===== src/rtl/dma.sv =====
`default_nettype none
// +----------------------------------------------------------------------+
// | Module   : dma                                                       |
// | Purpose  : Single-channel word-copy DMA engine. The CPU programs     |
// |            SRC/DST/COUNT through the slave port; the engine copies   |
// |            one word per read beat + write beat pair over the shared  |
// |            bus and raises a level interrupt on completion.           |
// | Revision : 1.0 - initial release                                     |
// +----------------------------------------------------------------------+
module dma (
  input  logic        clk,
  input  logic        reset,
  input  logic        s_cs_,
  input  logic        s_as_,
  input  logic        s_rw,
  input  logic [1:0]  s_addr,
  input  logic [31:0] s_wr_data,
  output logic [31:0] s_rd_data,
  output logic        s_rdy_,
  output logic        m_req_,
  input  logic        m_grnt_,
  output logic [29:0] m_addr,
  output logic        m_as_,
  output logic        m_rw,
  output logic [31:0] m_wr_data,
  input  logic [31:0] m_rd_data,
  input  logic        m_rdy_,
  output logic        irq
);

  localparam logic       RW_READ   = 1'b1;
  localparam logic       RW_WRITE  = 1'b0;
  localparam logic [1:0] REG_CTRL  = 2'd0;
  localparam logic [1:0] REG_SRC   = 2'd1;
  localparam logic [1:0] REG_DST   = 2'd2;
  localparam logic [1:0] REG_COUNT = 2'd3;

  typedef enum logic [2:0] {
    ST_IDLE = 3'd0,
    ST_REQ  = 3'd1,
    ST_RD   = 3'd2,
    ST_WR   = 3'd3,
    ST_GAP  = 3'd4
  } state_t;

  state_t      state_q;
  logic [29:0] src_q;
  logic [29:0] dst_q;
  logic [15:0] count_q;
  logic        ie_q;
  logic        done_q;
  logic        abort_pend_q;
  logic        m_req_q;
  logic        m_as_q;
  logic        m_rw_q;
  logic [29:0] m_addr_q;
  logic [31:0] m_wr_data_q;   // also serves as the read-to-write data buffer
  logic        s_rdy_q;
  logic [31:0] s_rd_data_q;

  logic        s_acc_d;
  logic        s_wr_d;
  logic        ctrl_wr_d;
  logic        busy_d;
  logic        start_d;
  logic        abort_d;
  logic [31:0] rd_mux_d;
  logic        unused_wdata;

  // A new access is accepted only while no response is pending, so a
  // strobe held across the ready cycle does not produce a second response.
  assign s_acc_d   = ~s_cs_ & ~s_as_ & s_rdy_q;
  assign s_wr_d    = s_acc_d & ~s_rw;
  assign ctrl_wr_d = s_wr_d & (s_addr == REG_CTRL);
  assign busy_d    = (state_q != ST_IDLE);
  assign start_d   = ctrl_wr_d & s_wr_data[0] & ~busy_d;
  assign abort_d   = ctrl_wr_d & s_wr_data[2] & busy_d;
  assign unused_wdata = ^s_wr_data[31:30];

  // Register read-back multiplexer
  always_comb begin
    rd_mux_d = 32'h0;
    case (s_addr)
      REG_CTRL:  rd_mux_d = {28'h0, done_q, 1'b0, ie_q, busy_d};
      REG_SRC:   rd_mux_d = {2'b00, src_q};
      REG_DST:   rd_mux_d = {2'b00, dst_q};
      REG_COUNT: rd_mux_d = {16'h0, count_q};
      default:   rd_mux_d = 32'h0;
    endcase
  end

  // Slave response: one-cycle ready pulse, read data valid only with it
  always_ff @(posedge clk or negedge reset) begin
    if (!reset) begin
      s_rdy_q     <= 1'b1;
      s_rd_data_q <= 32'h0;
    end else if (s_acc_d) begin
      s_rdy_q     <= 1'b0;
      s_rd_data_q <= s_rw ? rd_mux_d : 32'h0;
    end else begin
      s_rdy_q     <= 1'b1;
      s_rd_data_q <= 32'h0;
    end
  end

  // Config registers, copy FSM and registered master outputs
  always_ff @(posedge clk or negedge reset) begin
    if (!reset) begin
      state_q      <= ST_IDLE;
      src_q        <= 30'h0;
      dst_q        <= 30'h0;
      count_q      <= 16'h0;
      ie_q         <= 1'b0;
      done_q       <= 1'b0;
      abort_pend_q <= 1'b0;
      m_req_q      <= 1'b1;
      m_as_q       <= 1'b1;
      m_rw_q       <= RW_READ;
      m_addr_q     <= 30'h0;
      m_wr_data_q  <= 32'h0;
    end else begin
      if (ctrl_wr_d) begin
        ie_q <= s_wr_data[1];
        if (s_wr_data[3]) done_q <= 1'b0;
      end
      // Transfer parameters are frozen while a copy is in flight
      if (s_wr_d && !busy_d) begin
        case (s_addr)
          REG_SRC:   src_q   <= s_wr_data[29:0];
          REG_DST:   dst_q   <= s_wr_data[29:0];
          REG_COUNT: count_q <= s_wr_data[15:0];
          default:   ;
        endcase
      end

      case (state_q)
        ST_IDLE: begin
          abort_pend_q <= 1'b0;
          if (start_d) begin
            if (count_q == 16'h0) begin
              done_q <= 1'b1;
            end else begin
              done_q  <= 1'b0;
              state_q <= ST_REQ;
              m_req_q <= 1'b0;
            end
          end
        end
        ST_REQ: begin
          if (abort_d) begin
            state_q <= ST_IDLE;
            m_req_q <= 1'b1;
          end else if (!m_grnt_) begin
            state_q  <= ST_RD;
            m_as_q   <= 1'b0;
            m_rw_q   <= RW_READ;
            m_addr_q <= src_q;
          end
        end
        ST_RD: begin
          if (!m_rdy_) begin
            if (abort_d || abort_pend_q) begin
              // Read beat finished; drop the word without writing it
              state_q  <= ST_IDLE;
              m_req_q  <= 1'b1;
              m_as_q   <= 1'b1;
              m_addr_q <= 30'h0;
            end else begin
              state_q     <= ST_WR;
              m_rw_q      <= RW_WRITE;
              m_addr_q    <= dst_q;
              m_wr_data_q <= m_rd_data;
            end
          end else if (abort_d) begin
            abort_pend_q <= 1'b1;
          end
        end
        ST_WR: begin
          if (!m_rdy_) begin
            src_q       <= src_q + 30'd1;
            dst_q       <= dst_q + 30'd1;
            count_q     <= count_q - 16'd1;
            m_req_q     <= 1'b1;
            m_as_q      <= 1'b1;
            m_rw_q      <= RW_READ;
            m_addr_q    <= 30'h0;
            m_wr_data_q <= 32'h0;
            state_q     <= (abort_d || abort_pend_q) ? ST_IDLE : ST_GAP;
          end else if (abort_d) begin
            abort_pend_q <= 1'b1;
          end
        end
        ST_GAP: begin
          // One released cycle between words lets the arbiter serve the CPU
          if (abort_d) begin
            state_q <= ST_IDLE;
          end else if (count_q == 16'h0) begin
            state_q <= ST_IDLE;
            done_q  <= 1'b1;
          end else begin
            state_q <= ST_REQ;
            m_req_q <= 1'b0;
          end
        end
        default: begin
          state_q <= ST_IDLE;
          m_req_q <= 1'b1;
          m_as_q  <= 1'b1;
        end
      endcase
    end
  end

  assign s_rdy_    = s_rdy_q;
  assign s_rd_data = s_rd_data_q;
  assign m_req_    = m_req_q;
  assign m_as_     = m_as_q;
  assign m_rw      = m_rw_q;
  assign m_addr    = m_addr_q;
  assign m_wr_data = m_wr_data_q;
  assign irq       = done_q & ie_q;

endmodule
`default_nettype wire

===== config.mk =====
export PLATFORM = asap7
export DESIGN_NAME = dma
export DESIGN_NICKNAME = d
export VERILOG_FILES = /design/src/rtl/dma.sv
export SDC_FILE = /design/constraint.sdc
export NUM_CORES = 1
export LEC_CHECK = 0
export ABC_AREA = 0
export BUFFER_PORTS_ARGS = -buffer_cell BUFx4_ASAP7_75t_R
export CORE_AREA = 1 1 30.6 16.1
export CORNER = WC
export CTS_CLUSTER_SIZE = 28
export DETAILED_ROUTE_END_ITERATION = 8
export DIE_AREA = 0 0 31.6 17.1
export SYNTH_ARGS = -nofsm -noshare
export SYNTH_HDL_FRONTEND = slang
export SYNTH_SLANG_ARGS = --single-unit

===== constraint.sdc =====
# times in ps, capacitances in fF
create_clock -name clk -period 831 [get_ports clk]
set_input_delay 0 -clock clk [delete_from_list [all_inputs] [get_ports clk]]
set_output_delay 0 -clock clk [all_outputs]
set_load 2 [all_outputs]

# Yosys cells after proc, flatten, opt, wreduce, memory -nomap -nowiden

Index checks and enable logic that the tools add are counted.

Reductions and logical operators: 19
Shifts and indexed selects: 0
Magnitude comparators: 0
Multiplexer cells: 62
Add/sub/neg operators: 3
Equal/unequal tests: 20
Divide/modulo/power cells: 0
Bitwise gates (word level): 14
Multipliers: 0

Operators by type and width:

| cell                  | count |
|---|---|
| $mux 30               | 13 |
| $mux 32               | 5 |
| $pmux 32 s4           | 1 |
| $pmux 30 s3           | 1 |
| $mux 16               | 4 |
| $pmux 32 s2           | 1 |
| $add 30x1->30 const B | 2 |
| $mux 1                | 23 |
| $mux 3                | 7 |
| $ne 2x2->1 const B    | 10 |
| $reduce_and 6->1      | 3 |
| $logic_not 16->1      | 1 |
| $sub 16x1->16 const B | 1 |
| $pmux 3 s5            | 1 |
| $reduce_and 5->1      | 2 |
| $and 1x1->1           | 9 |
| $eq 3x2->1 const B    | 2 |
| $reduce_bool 3->1     | 2 |
| $not 1->1             | 5 |
| $pmux 1 s5            | 1 |
| $eq 2x2->1 const B    | 2 |
| $ne 2x1->1 const B    | 2 |
| $pmux 1 s2            | 2 |
| $pmux 1 s4            | 1 |
| other kinds (15)      | 17 |

Logic and storage cells: 132
Latch bits: 0
RAM bits: 0
Flip-flop bits (word level): 180
Memories: 0
Bits in read-only memories: 0
Input port bits: 73

# Depth between registers and ports, before layout

Gate-level depths: netlist of run 1.

Depth in word-level cells: 11
Gate-level depth with buffers: 9

# Worst setup path before layout of run 1

Ideal clock, no wire load.

Path type: register to register
From: register dst_q[0]
To: register dst_q[28]
Required time: 820.4 ps
Arrival: 486.7 ps
Library setup time: 10.6 ps
Setup slack: 333.7 ps
Cell stages (with the launch flop): 9
Buffers on the path: 3
Period minus slack after synthesis: 497.3 ps
Path through: DFFASRHQNx1 -> BUFx6f -> OR4x1 -> BUFx6f -> OR4x1 -> OR3x1 -> OR4x1 -> OA211x2 -> BUFx6f

Cells in the longest elaborated chain, start to end: 3

RTL lines:

| what                     | line | source |
|---|---|---|
| start: declaration       | 48   | `logic [29:0] dst_q;` |
| start signal: assignment | 130  | `REG_DST: dst_q <= s_wr_data[29:0];` |
| start signal: assignment | 181  | `dst_q <= dst_q + 30'd1;` |
| $add 30x1->30            | 181  |  |
| $mux 30                  | 179  | `if (!m_rdy_) begin` |
| $mux 30                  | 136  | `case (state_q)` |

Every way passes these cells.
A chain may end at the register's enable or synchronous reset.

# Worst setup path after layout of run 1

From: register state_q[0]
To: register count_q[5]

Cells in the longest elaborated chain, start to end: 6
Elaborated cells between the ends (all ways): 7

RTL lines:

| what                     | line | source |
|---|---|---|
| start: declaration       | 46   | `state_t state_q;` |
| start signal: assignment | 188  | `state_q <= (abort_d \|\| abort_pend_q) ? ST_IDLE : ST_GAP;` |
| $reduce_bool 3->1        | 75   | `assign busy_d = (state_q != ST_IDLE);` |
| $logic_not 1->1          | 127  | `if (s_wr_d && !busy_d) begin` |
| $logic_and 1x1->1        | 127  |  |
| $mux 16                  | 127  |  |
| $mux 16                  | 179  |  |
| $mux 16 *                | 136  |  |
| end signal: assignment   | 131  | `REG_COUNT: count_q <= s_wr_data[15:0];` |
| end signal: assignment   | 182  | `count_q <= count_q - 16'd1;` |
| end: declaration         | 49   | `logic [15:0] count_q;` |

Mark *: on every way between the ends. The rest lies on a longest branch, timed or not.

==> results.json, run 1 <==
{
  "report.final.slew_viol_count": 0,
  "numCtsBuffers": 17,
  "cp-end-kind": "flop",
  "clock-sinks": 178,
  "skew_ps": 10.5,
  "yosysMostFrequentCell": "DFFASRHQNx1",
  "grt_pass1_vias": 11400,
  "start_util_pct": 34.5,
  "place_inst": 1506,
  "p_leak_nw": 2110,
  "die_h_um": 17.1,
  "maxSlewHeadroom_pct": 26.6,
  "dr.pass1.iters": 4,
  "io_buffer_count": 167,
  "dp_hpwl_um": 3390,
  "start_kind": "flop",
  "hold_class": "in2async",
  "arrival_ps": 720,
  "async_reset_ff_share_pct": 100,
  "netlist_top_cells_count": "178 x DFFASRHQNx1, 160 x INVx1, 119 x AO21x1",
  "final_cells": 1738,
  "grt_max_degree": 69,
  "synth_top_cells_by_area": "DFFASRHQNx1 45%, AO21x1 6.9%, INVx1 4.6%",
  "synth_seq_cells": 178,
  "required_ps": 912,
  "clkTransAtPathRegs_ps": 21,
  "yosysSeqAreaShare_pct": 44.6,
  "viasPerCell": 7.67,
  "hold_violations": 4,
  "worst-path-max-fanout": 29,
  "ys.flop_type": "DFFASRHQNx1",
  "rsz0062_at_grt": "no",
  "cts_tree": "built",
  "route.detailed.drc": 0,
  "fin_tns_setup_ps": 0,
  "netlist_area_sq_um": 151,
  "htree_levels": 4,
  "critical_path_class": "reg2reg",
  "setup_viol_count_final": 0,
  "postCtsSetupRepairBufs": 0,
  "hold_ws_ps": -4.27,
  "synth_top_area_share_pct": 44.6,
  "grt-ovfl-total": 0,
  "nets": 1660,
  "period_needed_ps": 639,
  "peakVddDrop_mv": 2.40,
  "core_area_sq_um": 439,
  "die_area_sq_um": 540,
  "grt_usage_pct": 10.1,
  "areaGrowthSynthToFinish_pct": 30.6,
  "maxCapViolations": 0,
  "grt_pass1_wl_um": 6720,
  "yosysWarnings": 1,
  "hold_buffers": 200,
  "num_vias": 13300,
  "synth_top_cell_by_area": "DFFASRHQNx1",
  "wl_um": 4640,
  "postSynthAreaPerCell_sq_um": 0.138,
  "power_density_nw_per_um2": 5470,
  "period_share_pct": 76.9,
  "synth_cell_types": 44,
  "tightest_slew_ps": 235,
  "clk_path_buf_depth": 2,
  "clk_latency_ps": 118,
  "wl_per_cell_um": 2.67,
  "antenna_cells": 0,
  "drtIter0Drc": 424,
  "drive_gt1_share_pct": 37.9,
  "num_rows": 55,
  "syn_inst": 1097,
  "max_freq_mhz": 1560,
  "violations": "hold timing",
  "io_pins": 172,
  "status": "finished, violations left",
  "gp_congestion": 0.630,
  "cts-root-buf": "BUFx8",
  "antenna_left": 0,
  "die_w_um": 31.6
}
==> worst paths after layout <==
path	endpoint	slack, ps	from	depth (start not counted)
worst min register to register	m_rw	86	m_rw	1
worst max-delay path	count_q[5]	192	state_q[0]	7
worst max register to register	count_q[5]	192	state_q[0]	7
min in group clk	src_q[23]	2	s_wr_data[23]	6
max in group asynchronous	m_rw	691	reset	5
worst min-delay path	s_rd_data[0]	-4	reset	5
==> sequential cells by signal (all words and copies together) (netlist names) <==
register	count
abort_pend_q	1
count_q	16
done_q	1
dst_q	30
ie_q	1
m_addr	30
m_as_	1
m_req_	1
m_rw	1
m_wr_data	32
s_rd_data	30
s_rdy_	1
src_q	30
state_q	3
==> critical path, cell delays in order (launching register included) <==
cell and delay, ps:
DFFASRHQNx1 143, INVx1 65, AND3x1 139, BUFx6f 85, AND4x1 78, AOI22x1 24
BUFx2 44, OAI21x1 12
==> where the power goes <==
group / switching, mW / total (mW) / internal [mW]
clock network: 0.0945 / 0.222 / 0.127
logic: 0.237 / 0.489 / 0.250
registers: 0.0836 / 0.371 / 0.287
total: 0.415 / 1.08 / 0.664
==> layout by cell type, fill, tap and decap left out, drive strengths merged, types with 6 or more instances in the layout <==
master     Yosys  final
AND2          49     49
AND3          61     61
AND4          12     12
AND5           6      6
AO21         119    119
AO221         18     18
AO32          27     27
AOI21         16     16
BUF           97    410
DFFASRHQN    178    178
INV          160    167
NAND2         31     31
NAND3          8      8
NOR2          24     24
NOR3           6      6
OA21          55     55
OA211         34     34
OAI21         23     23
OAI22         40     40
OR2           27     27
OR3           37     37
OR4           35     35
OR5            6      6
TIEHI          1    178
==> area by class of cell <==
| type | count | area (sq um) |
|---|---|---|
| fill | 2230 | 241 |
| multi-input combinational | 660 | 69.3 |
| inverter | 160 | 7.01 |
| tap | 138 | 4.02 |
| clock inverter | 12 | 2.41 |
| tie | 180 | 7.87 |
| clock buffer | 20 | 5.89 |
| timing repair buffer | 390 | 33.7 |
| sequential | 178 | 67.5 |
==> layer usage <==
layer / vias up / part of all wire, % / track usage [%] / routed length, um
M7: - / 0 / 0 / 0
M6: 0 / 0.065 / 0 / 3
M5: 4 / 3.6 / 2.68 / 165
M4: 191 / 17 / 5.87 / 808
M3: 1232 / 39 / 15.3 / 1790
M2: 7259 / 40 / 26.8 / 1870
M1: 4639 / - / - / -
==> stage by stage <==
| stage | utilization, % | instance area (sq um) | hold WS, ps | power, mW | worst slack [ps] |
|---|---|---|---|---|---|
| global placement | 39.8 | 175 | 30.2 | 0.829 | 217 |
| global route | 45.1 | 198 | 0.738 | 1.11 | 178 |
| finish | 45.1 | 198 | -4.27 | 1.08 | 192 |
| CTS | 45.1 | 198 | 0.319 | 1.08 | 206 |
| detailed placement | 39.8 | 175 | 31.7 | 0.833 | 208 |
| floorplan | - | 159 | -42.8 | 0.712 | 334 |
==> cells by family (layout without fill, tap and decap cells) <==
logic type | after synthesis | after routing | share of synthesized area [%]
other cells | 2 | 180 | 0.0578
buf+inv | 257 | 582 | 9.61
xor+xnor | 2 | 2 | 0.212
compound gates | 356 | 356 | 26.6
flops | 178 | 178 | 44.6
simple gates | 302 | 302 | 18.9
Power figures use the tool's default switching activity.
==> run 2: changes to the inputs <==
- clock period: 831 -> 670 ps (I/O delays scaled with it)
==> results.json, run 2 (same netlist as run 1, synthesis figures left out) <==
{
  "place_inst": 1515,
  "drtIter0Drc": 491,
  "arrival_ps": 683,
  "core_area_sq_um": 439,
  "antenna_cells": 0,
  "wl_m3_um": 1820,
  "final_cells": 1750,
  "clk_path_buf_depth": 2,
  "maxSlewHeadroom_pct": 28.0,
  "layout_common_cells": "226 x BUFx2, 178 x DFFASRHQNx1, 178 x TIEHIx1",
  "period_share_pct": 89.6,
  "wl_um": 4660,
  "die_area_sq_um": 540,
  "hold_ws_ps": -3.12,
  "viasPerCell": 7.63,
  "grt_pass1_vias": 11700,
  "cts-root-buf": "BUFx8",
  "wl_m2_um": 1880,
  "die_w_um": 31.6,
  "final_common_cell": "BUFx2",
  "violations": "hold timing",
  "status": "finished, violations left",
  "rsz0062_at_grt": "no",
  "clk_latency_ps": 117,
  "tightest_slew_ps": 231,
  "clockPowerShare_pct": 20.3,
  "setup_viol_count_final": 0,
  "clkTransAtPathRegs_ps": 23,
  "grt_max_degree": 67,
  "largest_reg_flops": 32,
  "grt_usage_pct": 10.2,
  "cp-end-kind": "flop",
  "report.final.slew_viol_count": 0,
  "dr.pass1.iters": 4,
  "fillers": 2309,
  "power_density_nw_per_um2": 6770,
  "maxCapViolations": 0,
  "combPwrFrac_pct": 46.0,
  "period_needed_ps": 601,
  "num_vias": 13400,
  "wl_m4_um": 782,
  "totalPowerFinal_mw": 1.34,
  "peakVddDrop_mv": 2.96,
  "skew_ps": 9.44,
  "critical_path_class": "reg2reg",
  "postCtsSetupRepairBufs": 0,
  "required_ps": 752,
  "regArea_sq_um": 67.5,
  "hold_violations": 6,
  "antenna_left": 0,
  "p_sw_share_pct": 38.7,
  "worst-path-max-fanout": 35,
  "io_buffer_count": 167,
  "max_freq_mhz": 1660,
  "dp_hpwl_um": 3380,
  "areaGrowthSynthToFinish_pct": 31.0,
  "io_pins": 172,
  "start_kind": "flop",
  "intPower_mw": 0.821,
  "rr_worst_depth": 6,
  "drive_gt1_share_pct": 38.3,
  "clock-sinks": 178,
  "multi_input_area_sq_um": 69.3,
  "p_leak_nw": 2130,
  "cts_tree": "built",
  "numCtsBuffers": 17,
  "nets": 1672,
  "switchingPower_mw": 0.520,
  "fin_tns_setup_ps": 0,
  "num_rows": 55,
  "p_seq_share_pct": 33.7,
  "grt-ovfl-total": 0,
  "htree_levels": 4,
  "gp_congestion": 0.613,
  "grt_pass1_wl_um": 6830,
  "die_h_um": 17.1,
  "start_util_pct": 34.5,
  "hold_class": "in2async",
  "wl_per_cell_um": 2.66,
  "route.detailed.drc": 0
}
==> run 2: changes by cell type in the layout (fill, tap and decap cells not counted), moves of 2 or more <==
cell,delta
BUFx5,-2
BUFx3,+3
BUFx2,+10
INVx8,+3
==> run 2: routing by layer <==
metal / track usage (%) / part of all wire [%] / vias up
M7: 0 / 0 / -
M6: 0 / 0.32 / 2
M5: 2.18 / 3.2 / 13
M4: 5.76 / 17 / 203
M3: 16.0 / 39 / 1225
M2: 27.2 / 40 / 7248
M1: - / - / 4663
==> run 2: path summary, 6_finish.rpt <==
| check | slack [ps] | to | startpoint |
|---|---|---|---|
| worst max-delay path | 69 | m_wr_data[26] | state_q[2] |
| worst min-delay path | -3 | abort_pend_q | reset |
| worst max register to register | 69 | m_wr_data[26] | state_q[2] |
| worst min register to register | 92 | m_rw | m_rw |
| max in group asynchronous | 549 | m_rw | reset |
| min in group clk | 2 | src_q[15] | s_wr_data[15] |
==> run 2: power by group through the flow <==
| stage | clock network (mW) | logic (mW) | registers (mW) |
|---|---|---|---|
| after floorplan | 0 | 0.461 | 0.422 |
| after global placement | 0 | 0.578 | 0.453 |
| after detailed placement | 0 | 0.582 | 0.454 |
| after CTS | 0.273 | 0.614 | 0.449 |
| after global routing | 0.282 | 0.646 | 0.458 |
| final | 0.272 | 0.618 | 0.453 |
==> run 2: what timing repair did <==
item,4_1_cts,5_1_grt
setup endpoints to repair,0,0
hold buffers,203,0
hold endpoints to repair,185,0
==> run 2: stage by stage <==
| stage | setup WS (ps) | util [%] | hold slack [ps] | cell area (sq um) |
|---|---|---|---|---|
| CTS | 77.9 | 45.2 | 0.202 | 198 |
| finish | 69.4 | 45.2 | -3.12 | 198 |
| detailed placement | 103 | 40.0 | 22.4 | 175 |
| floorplan | 173 | - | -42.8 | 159 |
| global placement | 108 | 40.0 | 21.4 | 175 |
| global route | 51.4 | 45.2 | 0.0275 | 198 |
==> run 2: cell type report <==
| type | count | area share, % |
|---|---|---|
| clock buffer | 18 | 2.78 |
| multi-input combinational | 660 | 34.9 |
| tie | 180 | 3.97 |
| clock inverter | 14 | 1.26 |
| timing repair buffer | 402 | 17.5 |
| inverter | 160 | 3.54 |
| tap | 138 | 2.03 |
| sequential | 178 | 34.0 |
==> run 2: worst max-delay path, stage by stage, from the launching register on <==
cell         delay (ps)
DFFASRHQNx1         139
BUFx2               128
AND2x2               59
OA211x2             115
AND3x1               64
BUFx2                29
AO21x1               24
==> run 3: changes to the inputs <==
- ABC_AREA: 0 -> 1
- CORE_AREA: 1 1 30.6 16.1 -> 1 1 25.5 13.5
- DIE_AREA: 0 0 31.6 17.1 -> 0 0 26.5 14.5
- PLACE_DENSITY: not set -> 0.83
==> results.json, run 3 <==
{
  "status": "complete, no violations",
  "setup_viol_count_final": 0,
  "cts_tree": "built",
  "core_area_sq_um": 304,
  "maxCapViolations": 0,
  "die_area_sq_um": 384,
  "report.final.slew_viol_count": 0,
  "yosysSeqAreaShare_pct": 38.0,
  "grt_pass1_vias": 13200,
  "route.detailed.drc": 0,
  "slowest_stage": "DFFASRHQNx1",
  "cp_top_family": "simple AND/OR/NAND/NOR gates",
  "critical_path_class": "reg2reg",
  "largest_reg_flops": 32,
  "antenna_cells": 0,
  "cts-root-buf": "BUFx8",
  "final_common_cell": "INVx1",
  "die_w_um": 26.5,
  "io_buffer_count": 167,
  "areaGrowthSynthToFinish_pct": 24.4,
  "wl_m4_um": 1140,
  "async_reset_ff_share_pct": 100,
  "dp_hpwl_um": 3610,
  "postSynthAreaPerCell_sq_um": 0.129,
  "fin_ws_ps": 37.4,
  "postCtsSetupRepairBufs": 0,
  "clk_path_buf_depth": 2,
  "max_freq_mhz": 1580,
  "synth_seq_cells": 178,
  "rsz0062_at_grt": "no",
  "peakVddDrop_mv": 2.60,
  "period_share_pct": 94.4,
  "wl_um": 4930,
  "yosysMostFrequentCell": "INVx1",
  "io_pins": 172,
  "ys.flop_type": "DFFASRHQNx1",
  "start_util_pct": 58.4,
  "grt_usage_pct": 15.6,
  "syn_inst": 1379,
  "crit_path_frequent_cell": "BUFx2",
  "p_leak_nw": 2260,
  "tightest_slew_ps": 232,
  "numCtsBuffers": 17,
  "hold_class": "in2reg",
  "wl_per_cell_um": 2.51,
  "netlist_top_cells_count": "196 x INVx1, 178 x DFFASRHQNx1, 145 x NOR2x1",
  "fin_tns_setup_ps": 0,
  "hold_violations": 0,
  "clkTransAtPathRegs_ps": 21,
  "yosysWarnings": 1,
  "num_rows": 46,
  "crit_buf_inv": 4,
  "clock-sinks": 178,
  "skew_ps": 12.2,
  "period_needed_ps": 633,
  "layout_common_cells": "195 x INVx1, 185 x BUFx2, 178 x DFFASRHQNx1, 178 x TIEHIx1, 166 x BUFx4",
  "cp-end-kind": "flop",
  "worst-path-max-fanout": 17,
  "grt-ovfl-total": 0,
  "grt_max_degree": 74,
  "drive_gt1_share_pct": 29.0,
  "clk_latency_ps": 120,
  "arrival_ps": 717,
  "power_density_nw_per_um2": 6870,
  "synth_top_cells_by_area": "DFFASRHQNx1 38%, NOR2x1 7.1%, AOI21x1 6.7%",
  "wl_m3_um": 2020,
  "grt_pass1_wl_um": 7370,
  "synth_top_cell_by_area": "DFFASRHQNx1",
  "pre_cts_ws_ps": 95.6,
  "viasPerCell": 7.66,
  "required_ps": 754,
  "fillers": 1423,
  "gp_congestion": 0.673,
  "wl_m2_um": 1590,
  "max_stage_delay_ps": 124,
  "drtIter0Drc": 348,
  "synth_top_area_share_pct": 38.0,
  "synth_cell_types": 38,
  "die_h_um": 14.5,
  "path_cells": "AND3x4 > INVx3 > NOR2x2 > NAND2x2 > NAND2x1 > INVx2 > AOI22x1 > BUFx2 > OAI21x1 > BUFx2",
  "htree_levels": 4,
  "netlist_area_sq_um": 178,
  "nets": 1929,
  "start_kind": "flop",
  "maxSlewHeadroom_pct": 27.5,
  "dr.pass1.iters": 4,
  "num_vias": 15000,
  "antenna_left": 0
}
run 3: changes by cell type in the layout (fill, tap and decap cells not counted), moves of 32 or more:
cell / delta
NOR2x1: +121
NAND2x1: +92
AOI21x1: +86
BUFx2: -41
NAND3x1: +41
OAI21x1: +39
INVx1: +36
OR4x1: -32
run 3: worst paths after layout:
| path | startpoint | end | slack (ps) | cells after the start |
|---|---|---|---|---|
| max | state_q[1] | src_q[24] | 37 | 10 |
| min | s_wr_data[2] | abort_pend_q | 3 | 5 |
| max reg2reg | state_q[1] | src_q[24] | 37 | 10 |
| min reg2reg | m_wr_data[26] | m_wr_data[26] | 98 | 2 |
| max in group asynchronous | reset | s_rdy_ | 524 | 7 |
| min in group asynchronous | reset | s_rd_data[21] | 17 | 6 |
run 3: worst register-to-register path: cells and delay by family (launching register included):
family	cells	stage delay (ps)
flip-flops	1	124
buffers and inverters	4	178
AO/OA/AOI/OAI	2	51
AND/OR/NAND/NOR	4	243
run 3: layer usage:
| metal | vias to the layer above | track usage (%) | share of wire (%) |
|---|---|---|---|
| M1 | 5271 | - | - |
| M5 | 21 | 3.32 | 3.2 |
| M2 | 7757 | 37.8 | 32 |
| M6 | 0 | 0.245 | 0.59 |
| M7 | - | 0 | 0 |
| M3 | 1736 | 25.5 | 41 |
| M4 | 246 | 10.8 | 23 |
run 3: cells by family (layout without fill, tap and decap cells):
kind of cell / count (synthesis) / after routing / synth area share, %
other: 2 / 180 / 0.0493
AOI/OAI and AO/OA: 351 / 351 / 22.5
and+or+nand+nor: 553 / 553 / 30.1
DFF: 178 / 178 / 38.0
xor gates and xnor gates: 5 / 5 / 0.452
buffers and inverters: 290 / 602 / 8.95
run 3: repair_timing:
| action | CTS | global route |
|---|---|---|
| endpoints found under the setup margin | 0 | 0 |
| hold buffers | 161 | 2 |
| hold endpoints to repair | 193 | 2 |
run 3: where the power goes:
| part | internal [mW] | total (mW) | switching, mW |
|---|---|---|---|
| clock | 0.149 | 0.266 | 0.116 |
| combinational | 0.332 | 0.765 | 0.431 |
| sequential | 0.374 | 0.487 | 0.113 |
| total | 0.855 | 1.52 | 0.661 |
run 3: area by class of cell:
| cell class | instances | area (sq um) | area share, % |
|---|---|---|---|
| tie | 180 | 7.87 | 3.56 |
| timing repair buffer | 365 | 32.1 | 14.5 |
| clock buffer | 18 | 5.51 | 2.49 |
| sequential | 178 | 67.5 | 30.5 |
| multi-input combinational | 909 | 94.1 | 42.6 |
| tap | 92 | 2.68 | 1.21 |
| clock inverter | 14 | 2.08 | 0.944 |
| inverter | 205 | 9.13 | 4.13 |
run 3: through the flow:
step / hold WS, ps / util [%] / cell area [sq um] / power [mW] / instances
floorplan: -42.8 / - / 185 / 1.03 / 1557
global placement: 32.0 / 66.3 / 201 / 1.20 / 1766
detailed placement: 32.2 / 66.3 / 201 / 1.21 / 1766
CTS: 0.0731 / 72.7 / 221 / 1.50 / 1959
global route: 0.596 / 72.7 / 221 / 1.56 / 1961
finish: 2.67 / 72.7 / 221 / 1.52 / 1961
